`src/rtl/alu_mul_pkg.sv`:
```
// ---------------------------------------------------------------------------
// alu_mul_pkg
//   Shared definitions for the iterative multiplier: default operand width,
//   RV32M multiply op codes, FSM state encoding and operand-signedness helpers.
// ---------------------------------------------------------------------------
package alu_mul_pkg;

  localparam int MUL_XLEN = 32;

  typedef enum logic [1:0] {
    MUL_OP_MUL    = 2'b00,  // low half, sign-agnostic
    MUL_OP_MULH   = 2'b01,  // high half, signed x signed
    MUL_OP_MULHSU = 2'b10,  // high half, signed x unsigned
    MUL_OP_MULHU  = 2'b11   // high half, unsigned x unsigned
  } mul_op_e;

  typedef enum logic [1:0] {
    ST_IDLE = 2'b00,
    ST_CALC = 2'b01,
    ST_FIX  = 2'b10,
    ST_DONE = 2'b11
  } mul_state_e;

  // The low half of a product is the same whatever the signedness, so MUL
  // is treated as unsigned to keep the magnitude path trivial.
  function automatic logic op_a_signed(input mul_op_e op);
    return (op == MUL_OP_MULH) || (op == MUL_OP_MULHSU);
  endfunction

  function automatic logic op_b_signed(input mul_op_e op);
    return (op == MUL_OP_MULH);
  endfunction

endpackage

```
`src/rtl/alu_mul_fix.sv`:
```
// ---------------------------------------------------------------------------
// alu_mul_fix
//   Combinational sign fix-up for the multiplier: conditionally negates the
//   2*XLEN magnitude product and selects the half requested by the op.
// Ports
//   i_prod    in  2*XLEN  unsigned magnitude product
//   i_neg     in  1       apply two's-complement negation
//   i_op      in  2       op code (MUL selects low half, others high half)
//   o_result  out XLEN    selected half of the signed product
// ---------------------------------------------------------------------------
module alu_mul_fix
  import alu_mul_pkg::*;
#(
  parameter int XLEN = MUL_XLEN
) (
  input  logic [2*XLEN-1:0] i_prod,
  input  logic              i_neg,
  input  mul_op_e           i_op,
  output logic [XLEN-1:0]   o_result
);

  logic [2*XLEN-1:0] w_p;

  always_comb begin
    // NOTE: every variable assigned here gets a value on every path, so no
    // latch can be inferred; keep it that way when editing.
    w_p      = i_neg ? -i_prod : i_prod;
    o_result = (i_op == MUL_OP_MUL) ? w_p[XLEN-1:0] : w_p[2*XLEN-1:XLEN];
  end

endmodule

```
`src/rtl/alu_mul.sv`:
```
// ---------------------------------------------------------------------------
// alu_mul
//   Iterative radix-2 shift-add multiplier for RV32M MUL/MULH/MULHSU/MULHU.
//   Operands are reduced to unsigned magnitudes at launch, one multiplier bit
//   is consumed per clock, and the sign is applied once in the FIX state.
//   Flow: IDLE -> CALC (XLEN cycles) -> FIX -> DONE (IDLE with READY=1).
// Ports
//   clk     in  1     rising-edge clock
//   rst     in  1     synchronous active-high reset
//   start   in  1     launch request, honoured only in IDLE/DONE
//   op      in  2     00 MUL, 01 MULH, 10 MULHSU, 11 MULHU
//   src_A   in  XLEN  multiplicand
//   src_B   in  XLEN  multiplier
//   result  out XLEN  selected product half, held until the next FIX
//   busy    out 1     operation in flight
//   READY   out 1     result valid and nothing in flight
// Configuration
//   ALU_MUL_EARLY_OUT_EN: when defined, CALC exits to FIX as soon as the
//   remaining multiplier is zero. Results are identical either way.
// ---------------------------------------------------------------------------
module alu_mul
  import alu_mul_pkg::*;
#(
  parameter int XLEN = MUL_XLEN
) (
  input  logic            clk,
  input  logic            rst,
  input  logic            start,
  input  logic [1:0]      op,
  input  logic [XLEN-1:0] src_A,
  input  logic [XLEN-1:0] src_B,
  output logic [XLEN-1:0] result,
  output logic            busy,
  output logic            READY
);

  localparam int CNT_W = $clog2(XLEN) + 1;

  mul_state_e          r_state;
  mul_op_e             r_op;
  logic [XLEN-1:0]     r_mcand;
  logic [XLEN-1:0]     r_mplier;
  logic [2*XLEN-1:0]   r_prod;
  logic [CNT_W-1:0]    r_count;
  logic                r_neg;

  mul_op_e             w_op_in;
  logic                w_sgn_a;
  logic                w_sgn_b;
  logic [XLEN-1:0]     w_mag_a;
  logic [XLEN-1:0]     w_mag_b;
  logic [2*XLEN-1:0]   w_partial;
  logic                w_early_out;
  logic [XLEN-1:0]     w_fix_result;

  // Launch-time operand conditioning. Negating the most negative value
  // wraps to itself, which is exactly its unsigned magnitude.
  assign w_op_in = mul_op_e'(op);
  assign w_sgn_a = src_A[XLEN-1] & op_a_signed(w_op_in);
  assign w_sgn_b = src_B[XLEN-1] & op_b_signed(w_op_in);
  assign w_mag_a = w_sgn_a ? -src_A : src_A;
  assign w_mag_b = w_sgn_b ? -src_B : src_B;

  assign w_partial = {{XLEN{1'b0}}, r_mcand} << r_count;

`ifdef ALU_MUL_EARLY_OUT_EN
  // Once all multiplier bits are consumed the product cannot change.
  assign w_early_out = (r_mplier == '0);
`else
  assign w_early_out = 1'b0;
`endif

  alu_mul_fix #(.XLEN(XLEN)) u_fix (
    .i_prod   (r_prod),
    .i_neg    (r_neg),
    .i_op     (r_op),
    .o_result (w_fix_result)
  );

  // NOTE: sequential state uses non-blocking assignments only, so every
  // right-hand side sees the pre-edge value regardless of statement order.
  always_ff @(posedge clk) begin
    if (rst) begin
      r_state  <= ST_IDLE;
      r_op     <= MUL_OP_MUL;
      r_mcand  <= '0;
      r_mplier <= '0;
      r_prod   <= '0;
      r_count  <= '0;
      r_neg    <= 1'b0;
      result   <= '0;
      busy     <= 1'b0;
      READY    <= 1'b0;
    end else begin
      case (r_state)
        ST_IDLE, ST_DONE: begin
          if (start) begin
            r_op     <= w_op_in;
            r_mcand  <= w_mag_a;
            r_mplier <= w_mag_b;
            r_neg    <= w_sgn_a ^ w_sgn_b;
            r_prod   <= '0;
            r_count  <= '0;
            READY    <= 1'b0;
            busy     <= 1'b1;
            r_state  <= ST_CALC;
          end
        end

        ST_CALC: begin
          if (w_early_out) begin
            r_state <= ST_FIX;
          end else begin
            if (r_mplier[0]) r_prod <= r_prod + w_partial;
            r_mplier <= r_mplier >> 1;
            r_count  <= r_count + CNT_W'(1);
            if (r_count == CNT_W'(XLEN - 1)) r_state <= ST_FIX;
          end
        end

        ST_FIX: begin
          result  <= w_fix_result;
          READY   <= 1'b1;
          busy    <= 1'b0;
          r_state <= ST_DONE;
        end

        default: r_state <= ST_IDLE;
      endcase
    end
  end

endmodule
```
`config.mk`:
```
export PLATFORM = ihp-sg13g2
export DESIGN_NAME = alu_mul
export DESIGN_NICKNAME = d
export VERILOG_FILES = /design/src/rtl/alu_mul_pkg.sv /design/src/rtl/alu_mul_fix.sv /design/src/rtl/alu_mul.sv
export SDC_FILE = /design/constraint.sdc
export NUM_CORES = 1
export LEC_CHECK = 0
export ABC_CLOCK_PERIOD_IN_PS = 3200
export BUFFER_PORTS_ARGS = -buffer_cell sg13g2_buf_4
export CAP_MARGIN = 5
export CORE_AREA = 20 20 325 404
export CTS_BUF_LIST = sg13g2_buf_8
export DETAILED_ROUTE_END_ITERATION = 10
export DIE_AREA = 0 0 345 424
export PLACE_DENSITY = 0.43
export SLEW_MARGIN = 10
export SYNTH_ARGS = -nofsm -noshare
export SYNTH_HDL_FRONTEND = slang
export SYNTH_SLANG_ARGS = --single-unit
```
`constraint.sdc`:
```
create_clock -name clk -period 3.2 [get_ports clk]
set_input_delay 0.48 -clock clk [delete_from_list [all_inputs] [get_ports clk]]
set_output_delay 0.48 -clock clk [all_outputs]
set_load 0.01 [all_outputs]
```
==> tab_implementation.tex, run 1 <==
\begin{tabular}{lr}
\hline
Metric & Value \\
\hline
\multicolumn{2}{l}{\textbf{Status}} \\
Status & finished, violations left \\
Violated checks & max-fanout violations, negative setup slack \\
\multicolumn{2}{l}{\textbf{Clock tree}} \\
Clock latency reported for the late side of the worst-skew pair & 0.36 ns \\
CTS tree & done \\
Clock Pin Slew Worst Setup and Hold Paths & 0.03 ns \\
Clock buffer count from CTS & 49 \\
Cell at the root of the clock tree & buf\_8 \\
\# clock sinks & 173 \\
H-tree level count & 5 \\
Total of hold buffers inserted after clock tree synthesis & 0 \\
Max Root-Sink Buffers & 3 \\
\multicolumn{2}{l}{\textbf{Timing}} \\
Hold slack & 0.2961 ns \\
Final critical-path share of the clock period & 1.229 \\
Hold Vio Cnt, Final & 0 \\
Setup repair after global routing missed its margin & yes \\
Max Clock Freq & 0.2542 GHz \\
Post-route clock skew & 0.02925 ns \\
Final setup slack of the worst path & -0.7343 ns \\
Worst-case headroom to the max-slew limit & 0.7288 \\
Count of endpoints failing setup in the final report & 35 \\
Min cycle time layout & 3.934 ns \\
Max-fanout violation count & 1 \\
Worst Max-Slew Pin Slew & 0.6800 ns \\
Final sum of negative setup slack & -10.20 ns \\
Count of final max-slew check failures & 0 \\
\multicolumn{2}{l}{\textbf{Route}} \\
Detailed-route via count & 22306 \\
Antenna viol nets, final & 0 \\
Top Metal Used & Metal5 \\
Total Metal4 wirelength after detailed routing & 7.963 mm \\
Total length of routed Metal3 wires & 45.01 mm \\
Post-detailed-route wirelength per cell & 29.38 um \\
Total detailed-routing wirelength & 108.7 mm \\
Average vias per placed instance & 6.027 \\
Detailed-routing iteration count for the pre-antenna-repair pass & 5 \\
DRC & 0 \\
Initial detailed-routing violation count & 1268 \\
Wire length on Metal2 & 55.76 mm \\
\multicolumn{2}{l}{\textbf{Critical path}} \\
CP max stage cell & mux4\_1 \\
Largest stage delay on the critical path & 0.31 ns \\
Maximum fanout count along the critical path & 8 \\
Worst EP arrival & 4.16 ns \\
Element type at the critical path end & flip-flop \\
Critical path start-end classification & flip-flop to flip-flop \\
Most repeated library cell on the critical path & o21ai\_1 \\
Startpoint kind of the worst setup timing path & flip-flop \\
Required time of the worst setup path & 3.43 ns \\
\multicolumn{2}{l}{\textbf{Synth}} \\
Most numerous cell types in the synthesized netlist & nor2\_1 (332), nand2\_1 (269), o21ai\_1 (234), a21oi\_1 (217), buf\_1 (204) \\
Synth top area cells & dfrbpq\_1 (25\%), nor2\_1 (7.0\%), mux4\_1 (6.6\%) \\
Total number of yosys warnings & 1 \\
Dominant cell by count in the synthesized netlist & nor2\_1 \\
Mean instance size in the synthesized netlist & 12.85 um2 \\
Most area-hungry cell type in the Yosys netlist & dfrbpq\_1 \\
Cell variety after synth & 43 \\
Leading register cell type out of synthesis & dfrbpq\_1 \\
Post-synth design cell area & 0.03459 mm2 \\
Seq cells post-synth & 173 \\
Mapped Cells & 2691 \\
Share of the synthesized area in the top cell type & 0.2451 \\
Share of synthesized area occupied by flip-flops and latches & 0.2451 \\
\multicolumn{2}{l}{\textbf{Cells and area}} \\
Final-stage net count & 3759 \\
Antenna diode instance count & 0 \\
Ratio of cells with drive above 1 in the final layout & 0.1232 \\
Fin area & 0.04395 mm2 \\
Cell Count, Final, Fillers Out & 3701 \\
Area growth syn-to-layout & 27.07\% \\
\multicolumn{2}{l}{\textbf{Power and ir drop}} \\
Peak supply drop & 5356 uV \\
Leakage Power & 4615 nW \\
Final Power & 6.310 mW \\
Pwr dens & 143.6 mW/mm2 \\
\multicolumn{2}{l}{\textbf{Placement}} \\
Routability cong. & 0.5513 \\
DP Area & 0.04104 mm2 \\
\# placed instances & 3508 \\
Number of port buffers & 102 \\
HPWL after detailed placement & 90.62 mm \\
\multicolumn{2}{l}{\textbf{GRT}} \\
Antenna violations before repair & 2 \\
First-pass GRT wire length & 160.8 mm \\
Vias in the first global route & 22005 \\
Maximum number of pins on one net before global-route repair & 17 \\
Total Routing Usage GR & 0.09645 \\
Remaining global-route overflow & 0 \\
\multicolumn{2}{l}{\textbf{Die}} \\
Area of the die & 0.1463 mm2 \\
Core box area & 0.1152 mm2 \\
Horiz. Die Dim & 345 um \\
Row Count & 100 \\
Boundary pin count & 103 \\
Vert. Die Dim & 424 um \\
Tapcell Cnt & 0 \\
Initial core utilization & 0.3002 \\
\multicolumn{2}{l}{\textbf{Flow run}} \\
Maxcap violations & 0 \\
\multicolumn{2}{l}{\textbf{Hold path}} \\
Type of the most critical hold path & flip-flop to flip-flop \\
\hline
\end{tabular}
## report_power, final
| part | switching [mW] | internal, mW | total (mW) |
|---|---|---|---|
| registers | 0.0586 | 3.01 | 3.07 |
| logic | 0.738 | 0.620 | 1.36 |
| clock network | 0.740 | 1.14 | 1.88 |
| total | 1.54 | 4.77 | 6.31 |
## cell usage in the layout, fill, tap and decap left out, types with 12 or more instances in the layout
cell type / netlist / routed
buf_1: 204 / 859
nor2_1: 332 / 319
nand2_1: 269 / 263
o21ai_1: 234 / 234
a21oi_1: 217 / 194
tiehi: 1 / 173
dfrbpq_1: 173 / 166
a22oi_1: 129 / 129
buf_4: 34 / 129
buf_2: 95 / 108
inv_1: 84 / 95
nor3_1: 104 / 94
xnor2_1: 86 / 86
buf_8: 22 / 86
nand3_1: 76 / 76
and2_1: 69 / 68
mux2_1: 70 / 63
mux4_1: 60 / 60
nand2b_1: 59 / 58
a21o_1: 55 / 52
xor2_1: 52 / 52
or2_1: 43 / 42
a221oi_1: 39 / 39
a21oi_2: 9 / 32
nand4_1: 29 / 29
nor2b_1: 32 / 27
nor3_2: 12 / 22
and3_1: 24 / 21
nor2_2: 4 / 17
nand3b_1: 17 / 17
nand2_2: 6 / 12
## logic make-up (layout without fill, tap and decap cells)
group,after synthesis,in the layout,share of synthesized area
multiplexers,132,132,0.1040
AND/OR/NAND/NOR,1113,1113,0.2737
XOR/XNOR,138,138,0.05792
AO/OA/AOI/OAI,685,685,0.2000
other,1,173,0.0002099
buffers and inverters,449,1287,0.1191
flip-flops,173,173,0.2451
## worst paths after layout
check                                  start      endpoint  slack (ns)  cells past startpoint
worst max register to register    r_count[0]    r_prod[63]       -0.73                     28
worst min-delay path            r_mplier[31]  r_mplier[31]        0.30                      2
worst max-delay path              r_count[0]    r_prod[63]       -0.73                     28
worst min register to register  r_mplier[31]  r_mplier[31]        0.30                      2
## sequential cells by signal, indices dropped and copies added (netlist names)
register  flops
r_prod       64
r_mcand      32
r_mplier     32
result       32
r_count       6
r_op          2
r_state       2
READY         1
busy          1
r_neg         1
## area by class of cell
cell class,instances,area [um2]
Sequential cell,173,8488
Fill cell,7766,71260
Inverter,87,486.3
Clock buffer,49,1156
Multi-Input combinational cell,2068,22310
Timing Repair Buffer,1138,10190
Tie cell,173,1256
Clock inverter,13,70.76
## through the flow
step | utilization | setup slack (ns)
floorplan | - | -0.1865
global placement | 0.3562 | -0.9709
detailed placement | 0.3562 | -0.9677
CTS | 0.3766 | -0.7677
global route | 0.3815 | -0.9722
finish | 0.3815 | -0.7343
## layer usage
layer	GRT usage	vias up
Metal3	0.1451	756
Metal1	-	11285
Metal4	0.01163	2
Metal2	0.2391	10263
Metal5	0	-
## critical path: cells and delay by family, from the launching register on
kind                      cells  cell delay (ns)
buffers and inverters         5             0.54
DFF                           1             0.21
xor gates and xnor gates      2             0.25
AOI/OAI and AO/OA            14             1.66
and+or+nand+nor               3             0.35
muxes                         4             0.80
## repair_timing
| action | CTS | global route |
|---|---|---|
| pin swaps | 71 | 114 |
| gates resized for setup | 65 | 83 |
| endpoints found under the setup margin | 43 | 55 |
| setup buffers | 136 | 59 |
No activity file was read; power rests on OpenSTA's default activity.
==> run 2, diff against run 1 <==
- ABC_AREA: unset -> 1
- CORE_AREA: 20 20 325 404 -> 20 20 294 365
- DIE_AREA: 0 0 345 424 -> 0 0 314 385
==> run 2 against run 1 <==
Net effect:
- the flow still finishes with violations (max-fanout violations, negative setup slack)
- register-to-register slack worse by 0.75 ns
- wire length is 23% lower
- final cell count is 1.5% lower
- sequential power hardly changed
- critical endpoint is now result[27]
- setup slack worse by 0.75 ns
- design area is 11% lower
- non-clock buffer count is 28 lower
- clock skew is 0.018 ns lower
- area after synthesis is 20% lower
- core utilization is 4.1 points higher
- sequential share of layout area is 2.2 points higher
- die area is 17% lower
==> tab_implementation.tex, run 2 <==
\begin{tabular}{lr}
\hline
Metric & Value \\
\hline
\multicolumn{2}{l}{\textbf{Status}} \\
Status & finished, violations left (unchanged) \\
Violated checks & max-fanout violations, negative setup slack (unchanged) \\
\multicolumn{2}{l}{\textbf{Timing}} \\
Final critical-path share of the clock period & 1.465 (was 1.229) \\
Worst-case headroom to the max-slew limit & 0.8171 (was 0.7288) \\
Post-route clock skew & 0.01138 ns (was 0.02925 ns) \\
Count of final max-slew check failures & 0 (unchanged) \\
Min cycle time layout & 4.688 ns (was 3.934 ns) \\
Count of endpoints failing setup in the final report & 64 (was 35) \\
Max Clock Freq & 0.2133 GHz (was 0.2542 GHz) \\
Setup repair after global routing missed its margin & yes (unchanged) \\
Final setup slack of the worst path & -1.488 ns (was -0.7343 ns) \\
Worst Max-Slew Pin Slew & 0.4586 ns (was 0.6800 ns) \\
Hold slack & 0.2897 ns (was 0.2961 ns) \\
Hold Vio Cnt, Final & 0 (unchanged) \\
Max-fanout violation count & 1 (unchanged) \\
\multicolumn{2}{l}{\textbf{Synth}} \\
Total number of yosys warnings & 1 (unchanged) \\
Leading register cell type out of synthesis & dfrbpq\_1 (unchanged) \\
Synth top area cells & dfrbpq\_1 (30\%), nand2\_1 (13\%), o21ai\_1 (11\%) (was dfrbpq\_1 (25\%), nor2\_1 (7.0\%), mux4\_1 (6.6\%)) \\
Share of the synthesized area in compound gates (AO/OA/AOI/OAI) & 0.2394 (was 0.2000) \\
Xor/xnor cell area share of the yosys netlist & 0.04699 (was 0.05792) \\
Most area-hungry cell type in the Yosys netlist & dfrbpq\_1 (unchanged) \\
Seq cells post-synth & 173 (unchanged) \\
Mux contribution to synthesized area & 0 (was 0.1040) \\
Simple-gate share of the synthesized area & 0.3140 (was 0.2737) \\
Mean instance size in the synthesized netlist & 11.23 um2 (was 12.85 um2) \\
Post-synth design cell area & 0.02780 mm2 (was 0.03459 mm2) \\
Share of synthesized area occupied by flip-flops and latches & 0.3048 (was 0.2451) \\
Most numerous cell types in the synthesized netlist & nand2\_1 (515), o21ai\_1 (327), a21oi\_1 (311), nor2\_1 (258), inv\_1 (237) (was nor2\_1 (332), nand2\_1 (269), o21ai\_1 (234), a21oi\_1 (217), buf\_1 (204)) \\
Share of the synthesized area in the top cell type & 0.3048 (was 0.2451) \\
Dominant cell by count in the synthesized netlist & nand2\_1 (was nor2\_1) \\
Cell variety after synth & 32 (was 43) \\
Mapped Cells & 2475 (was 2691) \\
Dominant combinational cell family by area after synthesis & simple AND/OR/NAND/NOR gates (unchanged) \\
\multicolumn{2}{l}{\textbf{Placement}} \\
Routability cong. & 0.5274 (was 0.5513) \\
HPWL after detailed placement & 64.31 mm (was 90.62 mm) \\
Number of port buffers & 102 (unchanged) \\
DP Area & 0.03455 mm2 (was 0.04104 mm2) \\
\multicolumn{2}{l}{\textbf{Cells and area}} \\
Area growth syn-to-layout & 41.47\% (was 27.07\%) \\
Final-stage net count & 3704 (was 3759) \\
Fin area & 0.03933 mm2 (was 0.04395 mm2) \\
Max FFs per register & 64 (unchanged) \\
Leading cell type in the layout, fill and taps excluded & buf\_1 (unchanged) \\
Ratio of cells with drive above 1 in the final layout & 0.1410 (was 0.1232) \\
Register with the highest flop count & r\_prod (unchanged) \\
Highest-count cells in the layout ignoring fill and taps & buf\_1 (908), nand2\_1 (402), o21ai\_1 (327), a21oi\_1 (254), inv\_1 (239) (was buf\_1 (859), nor2\_1 (319), nand2\_1 (263), o21ai\_1 (234), a21oi\_1 (194)) \\
\multicolumn{2}{l}{\textbf{GRT}} \\
First-pass GRT wire length & 128.2 mm (was 160.8 mm) \\
Antenna violations before repair & 0 (was 2) \\
Total Routing Usage GR & 0.09079 (was 0.09645) \\
Maximum number of pins on one net before global-route repair & 17 (unchanged) \\
Remaining global-route overflow & 0 (unchanged) \\
Vias in the first global route & 19288 (was 22005) \\
\multicolumn{2}{l}{\textbf{Die}} \\
Horiz. Die Dim & 314 um (was 345 um) \\
Initial core utilization & 0.2987 (was 0.3002) \\
Vert. Die Dim & 385 um (was 424 um) \\
Area of the die & 0.1209 mm2 (was 0.1463 mm2) \\
Row Count & 90 (was 100) \\
Core box area & 0.09308 mm2 (was 0.1152 mm2) \\
Boundary pin count & 103 (unchanged) \\
Tapcell Cnt & 0 (unchanged) \\
\multicolumn{2}{l}{\textbf{Route}} \\
Detailed-routing iteration count for the pre-antenna-repair pass & 5 (unchanged) \\
Average vias per placed instance & 5.378 (was 6.027) \\
Total detailed-routing wirelength & 84.07 mm (was 108.7 mm) \\
DRC & 0 (unchanged) \\
Initial detailed-routing violation count & 999 (was 1268) \\
Detailed-route via count & 19613 (was 22306) \\
Post-detailed-route wirelength per cell & 23.05 um (was 29.38 um) \\
Antenna viol nets, final & 0 (unchanged) \\
\multicolumn{2}{l}{\textbf{Power and ir drop}} \\
Peak supply drop & 4009 uV (was 5356 uV) \\
Pwr dens & 163.6 mW/mm2 (was 143.6 mW/mm2) \\
Leakage Power & 3480 nW (was 4615 nW) \\
\multicolumn{2}{l}{\textbf{Clock tree}} \\
H-tree level count & 5 (unchanged) \\
Clock buffer count from CTS & 49 (unchanged) \\
Clock latency reported for the late side of the worst-skew pair & 0.33 ns (was 0.36 ns) \\
Max Root-Sink Buffers & 3 (unchanged) \\
Clock Pin Slew Worst Setup and Hold Paths & 0.03 ns (about the same) \\
Cell at the root of the clock tree & buf\_8 (unchanged) \\
CTS tree & done (unchanged) \\
\# clock sinks & 173 (unchanged) \\
\multicolumn{2}{l}{\textbf{Critical path}} \\
Minimum setup slack among reg-to-reg paths & -1.49 ns (was -0.73 ns) \\
Cell depth of the worst setup path & 46 (was 28) \\
Count of buffer and inverter cells on the critical path & 6 (was 5) \\
Most repeated library cell on the critical path & nor2\_2 (was o21ai\_1) \\
Critical path's top delay family & simple AND/OR/NAND/NOR gates (was compound AO/OA/AOI/OAI gates) \\
Startpoint kind of the worst setup timing path & flip-flop (unchanged) \\
Element type at the critical path end & flip-flop (unchanged) \\
Register-to-Register Path Depth & 46 (was 28) \\
Maximum fanout count along the critical path & 3 (was 8) \\
Largest stage delay on the critical path & 0.18 ns (was 0.31 ns) \\
Worst EP arrival & 4.89 ns (was 4.16 ns) \\
Required time of the worst setup path & 3.40 ns (was 3.43 ns) \\
R2R Path End & result[27] (was r\_prod[63]) \\
Critical path start-end classification & flip-flop to flip-flop (unchanged) \\
Origin of the critical flop-to-flop path & r\_prod[1] (was r\_count[0]) \\
CP max stage cell & dfrbpq\_1 (was mux4\_1) \\
\multicolumn{2}{l}{\textbf{Hold path}} \\
Worst Hold Endpoint & r\_mcand[28] (was r\_mplier[31]) \\
Type of the most critical hold path & flip-flop to flip-flop (unchanged) \\
Hold-critical path depth & 2 (unchanged) \\
Critical hold path startpoint & r\_mcand[28] (was r\_mplier[31]) \\
\multicolumn{2}{l}{\textbf{Flow run}} \\
Maxcap violations & 0 (unchanged) \\
\hline
\end{tabular}
run 2: cell families after synthesis:
kind of cell	after synthesis
simple gates	1093
other cells	1
buf+inv	414
compound gates	704
xor+xnor	90
flops	173
run 2: worst max-delay path by stage:
stage	startpoint	end	slack, ns
final	r_prod[1]	result[27]	-1.49
after global routing	r_prod[1]	result[27]	-1.83
after CTS	r_prod[0]	result[31]	-1.07
after detailed placement	r_prod[1]	result[23]	-1.12
after global placement	r_prod[1]	result[23]	-1.01
after floorplan	r_prod[2]	result[29]	-0.80
run 2: final cells by class:
| cell class | count | area, um2 |
|---|---|---|
| clock buffers | 49 | 1156 |
| tie cells | 173 | 1256 |
| inverters | 241 | 1350 |
| fillers | 6280 | 53750 |
| flip-flops and latches | 173 | 8481 |
| diodes | 1 | 5.443 |
| repair buffers | 1110 | 9399 |
| multi-input cells | 1887 | 17610 |
| clock inverters | 13 | 70.76 |
run 2: report_power, final:
part,switching (mW),internal (mW)
sequential,0.0255,3.02
clock,0.718,1.13
combinational,0.841,0.695
total,1.58,4.85
run 2: repair_timing:
action / 4_1_cts / 5_1_grt
pin swaps: 43 / 102
gates resized for setup: 151 / 148
setup buffers: 390 / 135
hold buffers: 0 / 0
setup endpoints to repair: 64 / 81
run 2: through the flow:
| step | cells | setup WS, ns | TNS, ns | total power, mW | util |
|---|---|---|---|---|---|
| final | 3647 | -1.488 | -40.60 | 6.435 | 0.4226 |
| after global routing | 3646 | -1.826 | -63.01 | 6.769 | 0.4225 |
| after CTS | 3685 | -1.065 | -29.71 | 6.403 | 0.4182 |
| after detailed placement | 3266 | -1.122 | -38.14 | 4.227 | 0.3712 |
| after global placement | 3266 | -1.014 | -33.76 | 4.221 | 0.3712 |
| after floorplan | 2647 | -0.8032 | -10.37 | 3.685 | - |
run 2: worst reg2reg max path, delay by kind of cell, from the launching register on:
kind | cells | stage delay [ns]
compound gates | 4 | 0.30
simple gates | 36 | 3.63
flops | 1 | 0.18
buf+inv | 6 | 0.45
run 2: per-layer routing:
layer / routed length (um) / track usage
Metal4: 5710 / 0.01206
Metal3: 34570 / 0.1358
Metal5: 21 / 0
Metal2: 43780 / 0.2254
==> run 3, diff against run 2 <==
- CORE_AREA: 20 20 294 365 -> 18 18 292 363
- DIE_AREA: 0 0 314 385 -> 0 0 310 381
==> run 3 against run 2 <==
Net effect:
- the run still ends with max-fanout violations, negative setup slack unresolved
- design area fell by 0.28%
- non-clock buffer count down 36
- clock skew grew 0.0070 ns
- global-route usage is 0.33 points higher
- via count fell by 0.92%
- setup slack improved by 0.053 ns
- register-to-register slack improved by 0.05 ns
- clock power is essentially flat
- first-iteration DRC count decreased by 0.70%
- core utilization is 0.58 points lower
- die area is 2.3% lower
- final cell count down 1.0%
- critical path type unchanged
==> tab_implementation.tex, run 3 (synthesis gave the netlist of run 2 again) <==
\begin{tabular}{lr}
\hline
Metric & Value \\
\hline
\multicolumn{2}{l}{\textbf{Status}} \\
Status & finished, violations left (unchanged) \\
Violated checks & max-fanout violations, negative setup slack (unchanged) \\
\multicolumn{2}{l}{\textbf{Die}} \\
Boundary pin count & 103 (unchanged) \\
Tapcell Cnt & 0 (unchanged) \\
Vert. Die Dim & 381 um (was 385 um) \\
Core box area & 0.09411 mm2 (was 0.09308 mm2) \\
Row Count & 91 (was 90) \\
Horiz. Die Dim & 310 um (was 314 um) \\
Initial core utilization & 0.2954 (was 0.2987) \\
Area of the die & 0.1181 mm2 (was 0.1209 mm2) \\
\multicolumn{2}{l}{\textbf{Placement}} \\
Dpl ws & -1.114 ns (was -1.122 ns) \\
Number of port buffers & 102 (unchanged) \\
Routability cong. & 0.5099 (was 0.5274) \\
HPWL after detailed placement & 64.67 mm (was 64.31 mm) \\
DP Area & 0.03449 mm2 (was 0.03455 mm2) \\
\multicolumn{2}{l}{\textbf{Route}} \\
Total detailed-routing wirelength & 83.37 mm (was 84.07 mm) \\
Average vias per placed instance & 5.383 (was 5.378) \\
Detailed-route via count & 19433 (was 19613) \\
Initial detailed-routing violation count & 992 (was 999) \\
Detailed-routing iteration count for the pre-antenna-repair pass & 5 (unchanged) \\
Antenna viol nets, final & 0 (unchanged) \\
Post-detailed-route wirelength per cell & 23.09 um (was 23.05 um) \\
DRC & 0 (unchanged) \\
\multicolumn{2}{l}{\textbf{Cells and area}} \\
Max FFs per register & 64 (unchanged) \\
Highest-count cells in the layout ignoring fill and taps & buf\_1 (872), nand2\_1 (384), o21ai\_1 (327), a21oi\_1 (250), inv\_1 (235) (was buf\_1 (908), nand2\_1 (402), o21ai\_1 (327), a21oi\_1 (254), inv\_1 (239)) \\
Ratio of cells with drive above 1 in the final layout & 0.1546 (was 0.1410) \\
Fin area & 0.03922 mm2 (was 0.03933 mm2) \\
Area growth syn-to-layout & 41.07\% (was 41.47\%) \\
Final-stage net count & 3668 (was 3704) \\
Fill cell total of the finished layout & 6390 (was 6280) \\
Leading cell type in the layout, fill and taps excluded & buf\_1 (unchanged) \\
Antenna diode instance count & 0 (was 1) \\
Footprint of the multi-input gates & 0.01778 mm2 (was 0.01761 mm2) \\
Total area of sequential cells & 0.008481 mm2 (unchanged) \\
Register with the highest flop count & r\_prod (unchanged) \\
\multicolumn{2}{l}{\textbf{GRT}} \\
Vias in the first global route & 19661 (was 19288) \\
Total Routing Usage GR & 0.09408 (was 0.09079) \\
First-pass GRT wire length & 129.9 mm (was 128.2 mm) \\
Antenna violations before repair & 0 (unchanged) \\
Remaining global-route overflow & 0 (unchanged) \\
Maximum number of pins on one net before global-route repair & 17 (unchanged) \\
\multicolumn{2}{l}{\textbf{Critical path}} \\
Critical path's top delay family & buffers and inverters (was simple AND/OR/NAND/NOR gates) \\
Most repeated library cell on the critical path & buf\_1 (was nor2\_2) \\
CP max stage cell & dfrbpq\_2 (was dfrbpq\_1) \\
Required time of the worst setup path & 3.41 ns (was 3.40 ns) \\
Worst EP arrival & 4.85 ns (was 4.89 ns) \\
Critical path start-end classification & flip-flop to flip-flop (unchanged) \\
Largest stage delay on the critical path & 0.19 ns (was 0.18 ns) \\
Count of buffer and inverter cells on the critical path & 41 (was 6) \\
Startpoint kind of the worst setup timing path & flip-flop (unchanged) \\
Element type at the critical path end & flip-flop (unchanged) \\
Maximum fanout count along the critical path & 2 (was 3) \\
\multicolumn{2}{l}{\textbf{Clock tree}} \\
CTS tree & done (unchanged) \\
Cell at the root of the clock tree & buf\_8 (unchanged) \\
Clock buffer count from CTS & 49 (unchanged) \\
Clock Pin Slew Worst Setup and Hold Paths & 0.03 ns (about the same) \\
Max Root-Sink Buffers & 3 (unchanged) \\
H-tree level count & 5 (unchanged) \\
\# clock sinks & 173 (unchanged) \\
Clock latency reported for the late side of the worst-skew pair & 0.34 ns (was 0.33 ns) \\
Total of hold buffers inserted after clock tree synthesis & 0 (unchanged) \\
\multicolumn{2}{l}{\textbf{Power and ir drop}} \\
Leakage Power & 3550 nW (was 3480 nW) \\
Pwr dens & 165.4 mW/mm2 (was 163.6 mW/mm2) \\
Peak supply drop & 6091 uV (was 4009 uV) \\
\multicolumn{2}{l}{\textbf{Timing}} \\
Count of endpoints failing setup in the final report & 64 (unchanged) \\
Max Clock Freq & 0.2158 GHz (was 0.2133 GHz) \\
Final setup slack of the worst path & -1.435 ns (was -1.488 ns) \\
Worst-case headroom to the max-slew limit & 0.7889 (was 0.8171) \\
Hold Vio Cnt, Final & 0 (unchanged) \\
Final sum of negative setup slack & -36.07 ns (was -40.60 ns) \\
Post-route clock skew & 0.01842 ns (was 0.01138 ns) \\
Worst Max-Slew Pin Slew & 0.5293 ns (was 0.4586 ns) \\
Min cycle time layout & 4.635 ns (was 4.688 ns) \\
Setup repair after global routing missed its margin & yes (unchanged) \\
Final critical-path share of the clock period & 1.448 (was 1.465) \\
Count of final max-slew check failures & 0 (unchanged) \\
Max-fanout violation count & 1 (unchanged) \\
\multicolumn{2}{l}{\textbf{Hold path}} \\
Type of the most critical hold path & flip-flop to flip-flop (unchanged) \\
\multicolumn{2}{l}{\textbf{Flow run}} \\
Maxcap violations & 0 (unchanged) \\
\hline
\end{tabular}
run 3: per-layer routing:
metal | up-vias | wire (um) | global-route usage
Metal5 | - | 4 | 0
Metal2 | 8552 | 44130 | 0.2401
Metal3 | 601 | 33890 | 0.1356
Metal4 | 4 | 5344 | 0.01412
Metal1 | 10276 | - | -
run 3: stage by stage:
stage / utilization / std cells / power, mW / hold WS [ns]
after floorplan: - / 2647 / 3.685 / 0.2675
after global placement: 0.3665 / 3263 / 4.224 / 0.2811
after detailed placement: 0.3665 / 3263 / 4.231 / 0.2915
after CTS: 0.4155 / 3699 / 6.501 / 0.2605
after global routing: 0.4167 / 3610 / 6.832 / 0.2549
final: 0.4167 / 3610 / 6.489 / 0.2986
run 3: area by class of cell:
| type | count | share of cell area |
|---|---|---|
| Clock inverter | 13 | 0.001804 |
| Tie cell | 173 | 0.03201 |
| Inverter | 241 | 0.03460 |
| Sequential cell | 173 | 0.2162 |
| Timing Repair Buffer | 1074 | 0.2324 |
| Multi-Input combinational cell | 1887 | 0.4535 |
| Clock buffer | 49 | 0.02947 |
run 3: worst paths after layout:
check                  from          to  slack, ns  cells after the start
hold / removal      r_op[0]     r_op[0]       0.30                      2
hold reg to reg     r_op[0]     r_op[0]       0.30                      2
setup reg to reg  r_prod[0]  result[17]      -1.43                     58
setup / recovery  r_prod[0]  result[17]      -1.43                     58
run 3: where the power goes:
| group | switching [mW] | internal [mW] |
|---|---|---|
| Clock | 0.732 | 1.13 |
| Combinational | 0.856 | 0.719 |
| Sequential | 0.0261 | 3.02 |
| Total | 1.61 | 4.87 |
run 3: repair_timing:
action,CTS,global route
endpoints found under the setup margin,61,89
gates resized for setup,170,174
setup buffers,382,81
pin swaps,55,111
run 3: worst reg2reg max path: cells and delay by family, from the launching register on:
family	cells	stage delay (ns)
flops	1	0.19
compound gates	2	0.15
simple gates	15	1.38
buf+inv	41	2.81
